<file path="src/rtl/char_assembler_if.sv">
// Receive-path character bus: serial bit strobes in, assembled characters out.
// The assembler sits on the slave side; whoever supplies bits and consumes
// characters (bit sample counter / downstream logic) uses the master side.
// CHAR_W here must match the CHAR_W of the attached char_assembler.
interface char_assembler_if #(
  parameter int CHAR_W = 8
) ();
  logic              dataIn;
  logic              bitValid;
  logic [CHAR_W-1:0] charOut;
  logic              charValid;
  logic              frameErr;
  logic              busy;
  logic [3:0]        bitCount;

  modport master (
    output dataIn,
    output bitValid,
    input  charOut,
    input  charValid,
    input  frameErr,
    input  busy,
    input  bitCount
  );

  modport slave (
    input  dataIn,
    input  bitValid,
    output charOut,
    output charValid,
    output frameErr,
    output busy,
    output bitCount
  );
endinterface

</file>
<file path="src/rtl/char_assembler.sv">
// Serial-to-parallel character assembler. Frames start / DATA_BITS data bits
// (LSB first) / stop bit from a per-bit strobe, presents the character with a
// one-cycle valid pulse, flags bad stop bits, and reports busy for the whole
// character so the upstream sampler can hold its window.
module char_assembler #(
  parameter int DATA_BITS = 8,  // 5..8
  parameter int CHAR_W    = 8   // must be >= DATA_BITS
) (
  input logic            clk,
  input logic            rst,
  char_assembler_if.slave bus
);

  typedef enum logic [1:0] {
    IDLE = 2'd0,
    DATA = 2'd1,
    STOP = 2'd2
  } state_t;

  localparam logic [3:0] LAST_COUNT = 4'(DATA_BITS - 1);
  localparam logic [3:0] FULL_COUNT = 4'(DATA_BITS);

  state_t               state_reg;
  logic [DATA_BITS-1:0] shift_reg;
  logic [CHAR_W-1:0]    char_out_reg;
  logic                 char_valid_reg;
  logic                 frame_err_reg;
  logic                 busy_reg;
  logic [3:0]           bit_count_reg;

  // Shift register zero-extended to the output width; bits above DATA_BITS are 0.
  logic [CHAR_W-1:0]    shift_ext;

  generate
    for (genvar gi = 0; gi < CHAR_W; gi++) begin : g_ext
      if (gi < DATA_BITS) begin : g_data
        assign shift_ext[gi] = shift_reg[gi];
      end else begin : g_zero
        assign shift_ext[gi] = 1'b0;
      end
    end
  endgenerate

  // Framing FSM with registered outputs; state only advances on bit strobes.
  always_ff @(posedge clk) begin
    if (rst) begin
      state_reg      <= IDLE;
      shift_reg      <= '0;
      char_out_reg   <= '0;
      char_valid_reg <= 1'b0;
      frame_err_reg  <= 1'b0;
      busy_reg       <= 1'b0;
      bit_count_reg  <= 4'd0;
    end else begin
      char_valid_reg <= 1'b0;
      frame_err_reg  <= 1'b0;
      if (bus.bitValid) begin
        case (state_reg)
          IDLE: begin
            // A high bit in IDLE is line idle or a false start: ignore it.
            if (!bus.dataIn) begin
              state_reg     <= DATA;
              busy_reg      <= 1'b1;
              bit_count_reg <= 4'd0;
              shift_reg     <= '0;
            end
          end
          DATA: begin
            // LSB arrives first, so new bits enter at the top and walk down.
            shift_reg <= {bus.dataIn, shift_reg[DATA_BITS-1:1]};
            if (bit_count_reg != FULL_COUNT) begin
              bit_count_reg <= bit_count_reg + 4'd1;
            end
            if (bit_count_reg == LAST_COUNT) begin
              state_reg <= STOP;
            end
          end
          STOP: begin
            if (bus.dataIn) begin
              char_out_reg   <= shift_ext;
              char_valid_reg <= 1'b1;
            end else begin
              // Bad stop bit (or break): report it, keep the last good character.
              frame_err_reg  <= 1'b1;
            end
            state_reg     <= IDLE;
            busy_reg      <= 1'b0;
            bit_count_reg <= 4'd0;
          end
          default: begin
            state_reg <= IDLE;
            busy_reg  <= 1'b0;
          end
        endcase
      end
    end
  end

  assign bus.charOut   = char_out_reg;
  assign bus.charValid = char_valid_reg;
  assign bus.frameErr  = frame_err_reg;
  assign bus.busy      = busy_reg;
  assign bus.bitCount  = bit_count_reg;

endmodule

</file>
<file path="src/flat_wrapper.sv">
// flat-port wrapper written by rule: the top's interface ports become plain ports
module char_assembler_flat 
#(
  parameter int DATA_BITS = 8,         
  parameter int CHAR_W    = 8                          
)
  (clk, rst, bus_dataIn, bus_bitValid, bus_charOut, bus_charValid, bus_frameErr, bus_busy, bus_bitCount);
  char_assembler_if #(.CHAR_W(CHAR_W)) bus_i ();
  input logic clk;
  input logic rst;
  input wire logic [$bits(bus_i.dataIn)-1:0] bus_dataIn;
  input wire logic [$bits(bus_i.bitValid)-1:0] bus_bitValid;
  output wire logic [$bits(bus_i.charOut)-1:0] bus_charOut;
  output wire logic [$bits(bus_i.charValid)-1:0] bus_charValid;
  output wire logic [$bits(bus_i.frameErr)-1:0] bus_frameErr;
  output wire logic [$bits(bus_i.busy)-1:0] bus_busy;
  output wire logic [$bits(bus_i.bitCount)-1:0] bus_bitCount;
  assign bus_i.dataIn = bus_dataIn;
  assign bus_i.bitValid = bus_bitValid;
  assign bus_charOut = bus_i.charOut;
  assign bus_charValid = bus_i.charValid;
  assign bus_frameErr = bus_i.frameErr;
  assign bus_busy = bus_i.busy;
  assign bus_bitCount = bus_i.bitCount;
  char_assembler #(.DATA_BITS(DATA_BITS), .CHAR_W(CHAR_W)) u_core (.clk(clk), .rst(rst), .bus(bus_i));
endmodule
</file>
<file path="config.mk">
export PLATFORM = asap7
export DESIGN_NAME = char_assembler_flat
export DESIGN_NICKNAME = d
export VERILOG_FILES = /design/src/rtl/char_assembler_if.sv /design/src/rtl/char_assembler.sv /design/src/flat_wrapper.sv
export SDC_FILE = /design/constraint.sdc
export NUM_CORES = 1
export LEC_CHECK = 0
export BUFFER_PORTS_ARGS = -buffer_cell BUFx4_ASAP7_75t_R
export CORE_MARGIN = 1
export CORE_UTILIZATION = 25
export CORNER = TC
export DETAILED_ROUTE_END_ITERATION = 10
export SLEW_MARGIN = 20
export SYNTH_ARGS = -nofsm -noshare
export SYNTH_HDL_FRONTEND = slang
export SYNTH_SLANG_ARGS = --single-unit
</file>
<file path="constraint.sdc">
# times in ps, capacitances in fF
create_clock -name clk -period 299 [get_ports clk]
set_input_delay 29.9 -clock clk [delete_from_list [all_inputs] [get_ports clk]]
set_output_delay 29.9 -clock clk [all_outputs]
set_load 2 [all_outputs]
</file>
==> results of run 1 <==
synthesized netlist by cell type (all sizes together):
cell / instances
AND2: 3
AND3: 1
AND4: 4
AND5: 2
AO21: 5
AO211: 1
AO22: 1
AO221: 1
AO32: 1
AOI21: 1
AOI211: 1
BUF: 10
DFFHQN: 25
INV: 21
NAND2: 10
NAND3: 1
NOR2: 6
NOR3: 1
OA21: 2
OA211: 9
OAI22: 8
OR2: 3
OR3: 1
OR4: 1
layout make-up:
cell class / count / area [um^2]
Timing Repair Buffer: 20 / 2.00
Multi-Input combinational cell: 63 / 7.01
Fill cell: 293 / 43.4
Inverter: 21 / 0.977
Sequential cell: 25 / 7.29
Clock buffer: 4 / 0.656
Tap cell: 58 / 1.69
final timing paths:
path,start,end,slack [ps],cells after the start
max,u_core.state_reg[1]$_SDFFE_PP0P_,u_core.bus.bitCount[3]$_SDFFE_PP0P_,66,4
min,bus_dataIn,u_core.shift_ext[7]$_SDFFE_PP0P_,5,3
max reg2reg,u_core.state_reg[1]$_SDFFE_PP0P_,u_core.bus.bitCount[3]$_SDFFE_PP0P_,66,4
min reg2reg,u_core.shift_ext[0]$_SDFFE_PP0P_,u_core.shift_ext[0]$_SDFFE_PP0P_,54,1
power by group through the flow:
stage	logic [mW]	registers (mW)	clock network [mW]
after detailed placement	0.0138	0.106	0
final	0.0141	0.102	0.0755
after global placement	0.0136	0.106	0
after global routing	0.0148	0.102	0.0790
after floorplan	0.0140	0.105	0
after CTS	0.0141	0.102	0.0758
metrics by stage:
step	instance area (um^2)	util, %	cells	power, mW
2_1_floorplan	16.5	-	119	0.119
3_3_place_gp	18.9	30.0	186	0.120
3_5_place_dp	18.9	30.0	186	0.120
4_1_cts	19.6	31.2	191	0.192
5_1_grt	19.6	31.2	191	0.195
6_report	19.6	31.2	191	0.191
routing by layer:
layer,global-route usage [%],up-vias,wire [um]
M1,-,427,-
M2,7.14,541,102
M3,6.29,43,116
M4,2.31,7,27
M5,0.761,0,4
M6,0,0,0
M7,0,-,0
timing repair:
item,4_1_cts,5_1_grt
setup buffers,0,0
endpoints found under the hold margin,1,0
hold buffers,1,0
critical path, cell delays in order, from the launching register on:
cell and delay [ps]:
DFFHQNx1 95, INVx5 16, OR4x2 69, AOI211x1 23
AO21x2 21
kinds of logic (layout without fill, tap and decap cells):
group,count (synthesis),count (layout),share of synthesized area [%]
simple gates,33,33,19.4
buf+inv,31,45,13.3
flops,25,25,44.2
compound gates,30,30,23.2
==> impl_metrics.env, run 1 <==
export IMPL_port_buffers=18
export IMPL_final_hold_violation_count=0
export IMPL_detail_route_wl_per_cell_um=1.31
export IMPL_max_cap_viol_count=0
export IMPL_finalWeightedCongestion=0.480
export IMPL_io_pins=19
export IMPL_min_delay_path_class="in -> reg"
export IMPL_synthesis_area_um2=16.5
export IMPL_layout_cells_most_common="DFFHQNx1"
export IMPL_design_core_area_um2=63.0
export IMPL_power_leakage_nw=18.4
export IMPL_synthesized_netlist_net_count=123
export IMPL_routed_via_density=5.33
export IMPL_worst_vdd_drop_mv=2.97
export IMPL_clock_edge_transition_at_the_registers_on_the_reported_setup_and_hold_paths_ps=46
export IMPL_drt_first_pass_iters=2
export IMPL_remaining_drc_errors=0
export IMPL_unique_masters_post_synth=31
export IMPL_crit_fanout=10
export IMPL_switchingPower_uw=41.9
export IMPL_fp_dieW_um=10.1
export IMPL_ant_nets=0
export IMPL_critPathLaunchType="flop"
export IMPL_clock_path_buffers=2
export IMPL_pre_cts_ws_ps=66.9
export IMPL_grt_first_pass_wirelength_um=441
export IMPL_worst_endpoint_arrival_ps=279
export IMPL_skew_ps=5.24
export IMPL_crit_required_ps=345
export IMPL_drive_above_1_share_pct=36.1
export IMPL_layout_cells_most_common_list="DFFHQNx1, INVx1, BUFx4"
export IMPL_internal_power_uw=149
export IMPL_grt_start_max_net_pins=18
export IMPL_outcome="complete, no violations"
export IMPL_cts_root_buf="BUFx2"
export IMPL_area_growth_pct=19.0
export IMPL_postSynthCellCount=119
export IMPL_synth_seq_cells=25
export IMPL_end_kind="flop"
export IMPL_yosysWarnings=1
export IMPL_number_of_global_route_vias_before_repair=998
export IMPL_synth_top_cell_area_share_pct=44.2
export IMPL_clock_tree_htree_level_count=1
export IMPL_placementRows=29
export IMPL_slew_viol_final=0
export IMPL_fmax_mhz=4290
export IMPL_grt_util_all_layers_pct=3.37
export IMPL_design_die_area_um2=102
export IMPL_cts_resized=0
export IMPL_antenna_cells=0
export IMPL_layout_nets=138
export IMPL_clock_latency_on_the_worst_skew_pair_ps=52
export IMPL_die_y_um=10.1
export IMPL_hpwl_um=192
export IMPL_combinationalPowerShare_pct=7.4
export IMPL_cts_num_sinks=25
export IMPL_slew_limit_headroom_pct=72.8
export IMPL_synthDominantAreaCellType="DFFHQNx1"
export IMPL_p_sw_share_pct=21.9
export IMPL_power_share_clock_pct=39.5
export IMPL_tritoncts="built"
export IMPL_powerDensity_nw_per_um2=9740
export IMPL_detailedRoute_firstIterationViolations=16
export IMPL_max_slew_worst_pin_slew_ps=87.1
export IMPL_rsz0062_at_grt="false"
export IMPL_critPathKind="reg -> reg"
export IMPL_tns_ps=0
export IMPL_pwr_share_seq_pct=53.2
export IMPL_report_final_setup_viol=0
export IMPL_cts_buffers_inserted=3
export IMPL_setup_slack_ps=66.1
export IMPL_fraction_of_the_cycle_the_final_worst_path_needs_pct=77.9
export IMPL_worst_hold_slack_ps=5.10
export IMPL_floorplan_initialDensity_pct=26.2
export IMPL_ys_top_cells_by_area="DFFHQNx1, OAI22x1, OA211x2"
export IMPL_grt_remaining_overflow=0
export IMPL_syn_area_per_cell_um2=0.139
export IMPL_shortest_clock_period_the_worst_path_allows_after_layout_ps=233
export IMPL_seq_area_frac_synth_pct=44.2
export IMPL_routed_via_count=1018
export IMPL_wirelength_um=251
(Power assumes the default switching activity.)
==> run 2: changes to the inputs <==
==> constraint.sdc (replaced) <==
# times in ps, capacitances in fF
create_clock -name clk -period 230 [get_ports clk]
set_input_delay 23 -clock clk [delete_from_list [all_inputs] [get_ports clk]]
set_output_delay 23 -clock clk [all_outputs]
set_load 2 [all_outputs]
==> run 2 against run 1 <==
Non-clock buffer count grew 7. Sequential power grew 29%. Register-to-register slack lost 58 ps. Critical path depth is the same. Clock skew shrank 1.1 ps. Combinational power grew 48%. Total power grew 31%. Sequential share of layout area shrank 1.2 points. Cell count grew 3.7%. Clock-buffer cell count is the same. Critical endpoint is now u_core.shift_ext[4]$_SDFFE_PP0P_. Largest power group unchanged. Highest routed layer unchanged.
==> impl_metrics.env, run 2 (synthesis results as in run 1) <==
export IMPL_outcome="complete, no violations"
export IMPL_max_slew_worst_pin_slew_ps=78.4
export IMPL_die_y_um=10.1
export IMPL_tns_ps=0
export IMPL_ant_nets=0
export IMPL_wl_m3_um=127
export IMPL_final_hold_violation_count=0
export IMPL_grt_start_max_net_pins=18
export IMPL_skew_ps=4.16
export IMPL_crit_reg2reg_capture="u_core.shift_ext[4]$_SDFFE_PP0P_"
export IMPL_layout_cells_most_common="DFFHQNx1"
export IMPL_crit_required_ps=266
export IMPL_report_final_setup_viol=0
export IMPL_routed_via_density=5.28
export IMPL_crit_fanout=8
export IMPL_crit_reg_reg_startpoint="u_core.state_reg[1]$_SDFFE_PP0P_"
export IMPL_power_leakage_nw=19.7
export IMPL_fp_dieW_um=10.1
export IMPL_remaining_drc_errors=0
export IMPL_total_power_uw=250
export IMPL_powerDensity_nw_per_um2=12300
export IMPL_design_core_area_um2=63.0
export IMPL_layout_nets=145
export IMPL_clock_path_buffers=2
export IMPL_critPathKind="reg -> reg"
export IMPL_max_cap_viol_count=0
export IMPL_clock_tree_htree_level_count=1
export IMPL_critPathBufInv=2
export IMPL_critPathTopFamily="flip-flops"
export IMPL_cts_root_buf="BUFx2"
export IMPL_io_pins=19
export IMPL_grt_util_all_layers_pct=3.39
export IMPL_layout_filler_cells=295
export IMPL_timing_critical_path_from="u_core.state_reg[1]$_SDFFE_PP0P_"
export IMPL_worst_endpoint_arrival_ps=258
export IMPL_cts_num_sinks=25
export IMPL_wl_m2_um=99
export IMPL_grt_first_pass_wirelength_um=444
export IMPL_cts_setup_buffers=0
export IMPL_detailedRoute_firstIterationViolations=23
export IMPL_finalWeightedCongestion=0.481
export IMPL_grt_remaining_overflow=0
export IMPL_slew_limit_headroom_pct=75.5
export IMPL_drive_above_1_share_pct=39.3
export IMPL_crit_path_top_delay_cell="DFFHQNx1"
export IMPL_clock_latency_on_the_worst_skew_pair_ps=51
export IMPL_postPlaceCellArea_um2=19.5
export IMPL_layout_cells_most_common_list="DFFHQNx1, INVx1, BUFx4"
export IMPL_hpwl_um=202
export IMPL_cp_capture_point="u_core.shift_ext[4]$_SDFFE_PP0P_"
export IMPL_m4RoutedLength_um=28
export IMPL_critPathLaunchType="flop"
export IMPL_reg2reg_depth=4
export IMPL_shortest_clock_period_the_worst_path_allows_after_layout_ps=222
export IMPL_worst_vdd_drop_mv=3.56
export IMPL_tritoncts="built"
export IMPL_design_die_area_um2=102
export IMPL_placementRows=29
export IMPL_fmax_mhz=4510
export IMPL_r2r_setup_slack_ps=8
export IMPL_cp_depth=4
export IMPL_min_delay_path_class="in -> reg"
export IMPL_drt_first_pass_iters=3
export IMPL_cts_buffers_inserted=3
export IMPL_slew_viol_final=0
export IMPL_area_growth_pct=23.0
export IMPL_worst_hold_slack_ps=4.31
export IMPL_number_of_global_route_vias_before_repair=1011
export IMPL_fraction_of_the_cycle_the_final_worst_path_needs_pct=96.5
export IMPL_port_buffers=18
export IMPL_routed_via_count=1046
export IMPL_finalInstanceArea_um2=20.3
export IMPL_end_kind="flop"
export IMPL_wirelength_um=259
export IMPL_clock_edge_transition_at_the_registers_on_the_reported_setup_and_hold_paths_ps=44
export IMPL_antenna_cells=0
export IMPL_detail_route_wl_per_cell_um=1.31
export IMPL_floorplan_initialDensity_pct=26.2
export IMPL_critPathMaxStageDelay_ps=91
export IMPL_rsz0062_at_grt="false"
export IMPL_crit_chain="INVx5 > OR4x2 > BUFx3 > OAI22x1"
==> run 2: how the worst min path moves through the flow <==
stage	start	slack, ps	cells past startpoint	to
2_1_floorplan	bus_dataIn	29	2	u_core.shift_ext[7]$_SDFFE_PP0P_
3_3_place_gp	rst	50	2	u_core.state_reg[0]$_SDFFE_PP0P_
3_5_place_dp	rst	52	2	u_core.state_reg[0]$_SDFFE_PP0P_
4_1_cts	rst	4	3	u_core.state_reg[0]$_SDFFE_PP0P_
5_1_grt	rst	2	3	u_core.state_reg[0]$_SDFFE_PP0P_
6_report	rst	4	3	u_core.state_reg[0]$_SDFFE_PP0P_
==> run 2: repair_timing <==
action	4_1_cts	5_1_grt
hold buffers	2	0
resized for setup	0	0
hold endpoints to repair	2	0
==> run 2: per-stage QoR <==
step           util [%]  instances  setup slack, ps
6_report           32.2        198             8.16
3_5_place_dp       30.9        192             15.5
2_1_floorplan         -        119             18.2
3_3_place_gp       30.9        192             19.0
5_1_grt            32.2        198            0.814
4_1_cts            32.2        198             8.29
==> run 2: power breakdown <==
group	internal (mW)	leakage (nW)	switching (mW)	total [mW]
Clock	0.0565	0.921	0.0412	0.0978
Combinational	0.00980	13.3	0.0111	0.0209
Sequential	0.129	5.48	0.00228	0.132
==> run 2: layer usage <==
layer | track usage [%] | share of wire [%] | up-vias
M1 | - | - | 441
M2 | 7.01 | 38 | 556
M3 | 6.72 | 49 | 42
M4 | 2.15 | 11 | 7
M5 | 0.592 | 1.2 | 0
M6 | 0 | 0 | 0
M7 | 0 | 0 | -
==> run 2: cell type report <==
class / count / area [um^2] / share of cell area [%]
sequential: 25 / 7.29 / 35.9
tap: 58 / 1.69 / 8.34
timing repair buffer: 27 / 2.65 / 13.1
multi-input combinational: 63 / 7.01 / 34.6
inverter: 21 / 0.977 / 4.82
clock buffer: 4 / 0.656 / 3.24
==> run 2: tightest hold or removal path, stage by stage <==
cell and delay, ps:
BUFx2 13, BUFx4 28, AOI21x1 10
==> run 3: changes to the inputs <==
--- a/config.mk
+++ b/config.mk
@@ -6,10 +6,13 @@
 export NUM_CORES = 1
 export LEC_CHECK = 0
 export BUFFER_PORTS_ARGS = -buffer_cell BUFx4_ASAP7_75t_R
+export CELL_PAD_IN_SITES_DETAIL_PLACEMENT = 0
+export CELL_PAD_IN_SITES_GLOBAL_PLACEMENT = 1
 export CORE_MARGIN = 1
 export CORE_UTILIZATION = 25
 export CORNER = TC
 export DETAILED_ROUTE_END_ITERATION = 10
+export PLACE_DENSITY_LB_ADDON = 0.1
 export SLEW_MARGIN = 20
 export SYNTH_ARGS = -nofsm -noshare
 export SYNTH_HDL_FRONTEND = slang
==> run 3 against run 2 <==
Total power grew 1.2%. Via count grew 2.1%. Setup slack gained 2.0 ps. Clock skew grew 0.47 ps. First-iteration DRC count grew 65%. Critical path depth grew 1. Critical path type unchanged. Critical endpoint is now u_core.bus.bitCount[2]$_SDFFE_PP0P_.
==> impl_metrics.env, run 3 (synthesis results as in run 1) <==
export IMPL_outcome="complete, no violations"
export IMPL_postPlaceCellArea_um2=19.7
export IMPL_cts_buffers_inserted=3
export IMPL_placementRows=29
export IMPL_cts_setup_buffers=0
export IMPL_skew_ps=4.63
export IMPL_remaining_drc_errors=0
export IMPL_routed_via_density=5.34
export IMPL_number_of_global_route_vias_before_repair=1021
export IMPL_grt_util_all_layers_pct=3.77
export IMPL_grt_start_max_net_pins=18
export IMPL_port_buffers=18
export IMPL_layout_cells_most_common_list="DFFHQNx1, INVx1, BUFx4"
export IMPL_grt_first_pass_wirelength_um=482
export IMPL_design_core_area_um2=63.0
export IMPL_layout_cells_most_common="DFFHQNx1"
export IMPL_critPathLaunchType="flop"
export IMPL_design_die_area_um2=102
export IMPL_shortest_clock_period_the_worst_path_allows_after_layout_ps=220
export IMPL_antenna_cells=0
export IMPL_slew_viol_final=0
export IMPL_layout_nets=147
export IMPL_clock_latency_on_the_worst_skew_pair_ps=52
export IMPL_slew_limit_headroom_pct=82.5
export IMPL_max_slew_worst_pin_slew_ps=56.1
export IMPL_tns_ps=0
export IMPL_clock_tree_htree_level_count=1
export IMPL_worst_vdd_drop_mv=2.96
export IMPL_floorplan_initialDensity_pct=26.2
export IMPL_io_pins=19
export IMPL_powerDensity_nw_per_um2=12400
export IMPL_routed_via_count=1068
export IMPL_detailedRoute_firstIterationViolations=38
export IMPL_die_y_um=10.1
export IMPL_crit_chain="BUFx3 > OA21x2 > NAND2x1 > AO21x1 > AO211x2"
export IMPL_area_sequential_um2=7.29
export IMPL_critPathTopFamily="compound AO/OA/AOI/OAI gates"
export IMPL_wl_m2_um=128
export IMPL_clock_path_buffers=2
export IMPL_tritoncts="built"
export IMPL_wirelength_um=286
export IMPL_finalInstanceArea_um2=20.5
export IMPL_layout_filler_cells=305
export IMPL_detail_route_wl_per_cell_um=1.43
export IMPL_end_kind="flop"
export IMPL_critPathBufInv=1
export IMPL_final_hold_violation_count=0
export IMPL_finalWeightedCongestion=0.488
export IMPL_crit_required_ps=273
export IMPL_multiInputGateArea_um2=7.01
export IMPL_fraction_of_the_cycle_the_final_worst_path_needs_pct=95.6
export IMPL_drive_above_1_share_pct=40.1
export IMPL_report_final_setup_viol=0
export IMPL_area_growth_pct=24.0
export IMPL_crit_fanout=6
export IMPL_fmax_mhz=4550
export IMPL_cts_num_sinks=25
export IMPL_ant_nets=0
export IMPL_r2r_setup_slack_ps=10
export IMPL_wl_m3_um=127
export IMPL_rsz0062_at_grt="false"
export IMPL_max_cap_viol_count=0
export IMPL_worst_endpoint_arrival_ps=262
export IMPL_grt_remaining_overflow=0
export IMPL_m4RoutedLength_um=21
export IMPL_critPathKind="reg -> reg"
export IMPL_fp_dieW_um=10.1
export IMPL_cts_root_buf="BUFx2"
export IMPL_clock_edge_transition_at_the_registers_on_the_reported_setup_and_hold_paths_ps=47
export IMPL_drt_first_pass_iters=2
export IMPL_crit_path_top_delay_cell="DFFHQNx1"
export IMPL_min_delay_path_class="in -> reg"
export IMPL_hpwl_um=213
export IMPL_power_leakage_nw=20.0
export IMPL_critPathMaxStageDelay_ps=80
[run 3: cell types whose count changed in the layout (fill, tap and decap cells not counted)]
cell   change
BUFx3      +2
[run 3: final timing paths]
| check | from | end | cells past startpoint |
|---|---|---|---|
| max | u_core.state_reg[1]$_SDFFE_PP0P_ | u_core.bus.bitCount[2]$_SDFFE_PP0P_ | 5 |
| min | rst | u_core.state_reg[0]$_SDFFE_PP0P_ | 3 |
| max reg2reg | u_core.state_reg[1]$_SDFFE_PP0P_ | u_core.bus.bitCount[2]$_SDFFE_PP0P_ | 5 |
| min reg2reg | u_core.shift_ext[0]$_SDFFE_PP0P_ | u_core.shift_ext[0]$_SDFFE_PP0P_ | 1 |
[run 3: area by class of cell]
type | count | share of cell area [%]
clock buffer | 4 | 3.21
tap | 58 | 8.27
sequential | 25 | 35.6
multi-input combinational | 63 | 34.3
timing repair buffer | 29 | 13.8
inverter | 21 | 4.78
[run 3: what timing repair did]
| item | 4_1_cts | 5_1_grt |
|---|---|---|
| endpoints found under the hold margin | 2 | 0 |
| hold buffers | 2 | 0 |
| gates resized for setup | 0 | 0 |
[run 3: stage by stage]
step                power (mW)  hold WS (ps)  utilization (%)  setup WS, ps  instances
floorplan                0.154          29.2                -          18.2        119
global placement         0.159          51.5             31.2          15.1        194
detailed placement       0.159          51.9             31.2          13.8        194
CTS                      0.256          2.83             32.5          10.3        200
global route             0.260          3.08             32.5          4.27        200
finish                   0.253          4.00             32.5          10.2        200
[run 3: where the power goes]
group / internal, mW / total [mW] / switching [mW]
clock: 0.0566 / 0.0998 / 0.0433
combinational: 0.0105 / 0.0229 / 0.0124
sequential: 0.129 / 0.131 / 0.00123
[run 3: routing by layer]
metal / track usage [%] / part of all wire, %
M4: 1.70 / 7.3
M3: 6.91 / 44
M7: 0 / 0
M2: 8.48 / 45
M6: 0 / 0
M5: 1.35 / 2.8
[run 3: worst reg2reg max path: cells and delay by family (launching register included)]
kind,cells,stage delay [ps]
AOI/OAI and AO/OA,3,87
DFF,1,80
buffers and inverters,1,35
and+or+nand+nor,1,10
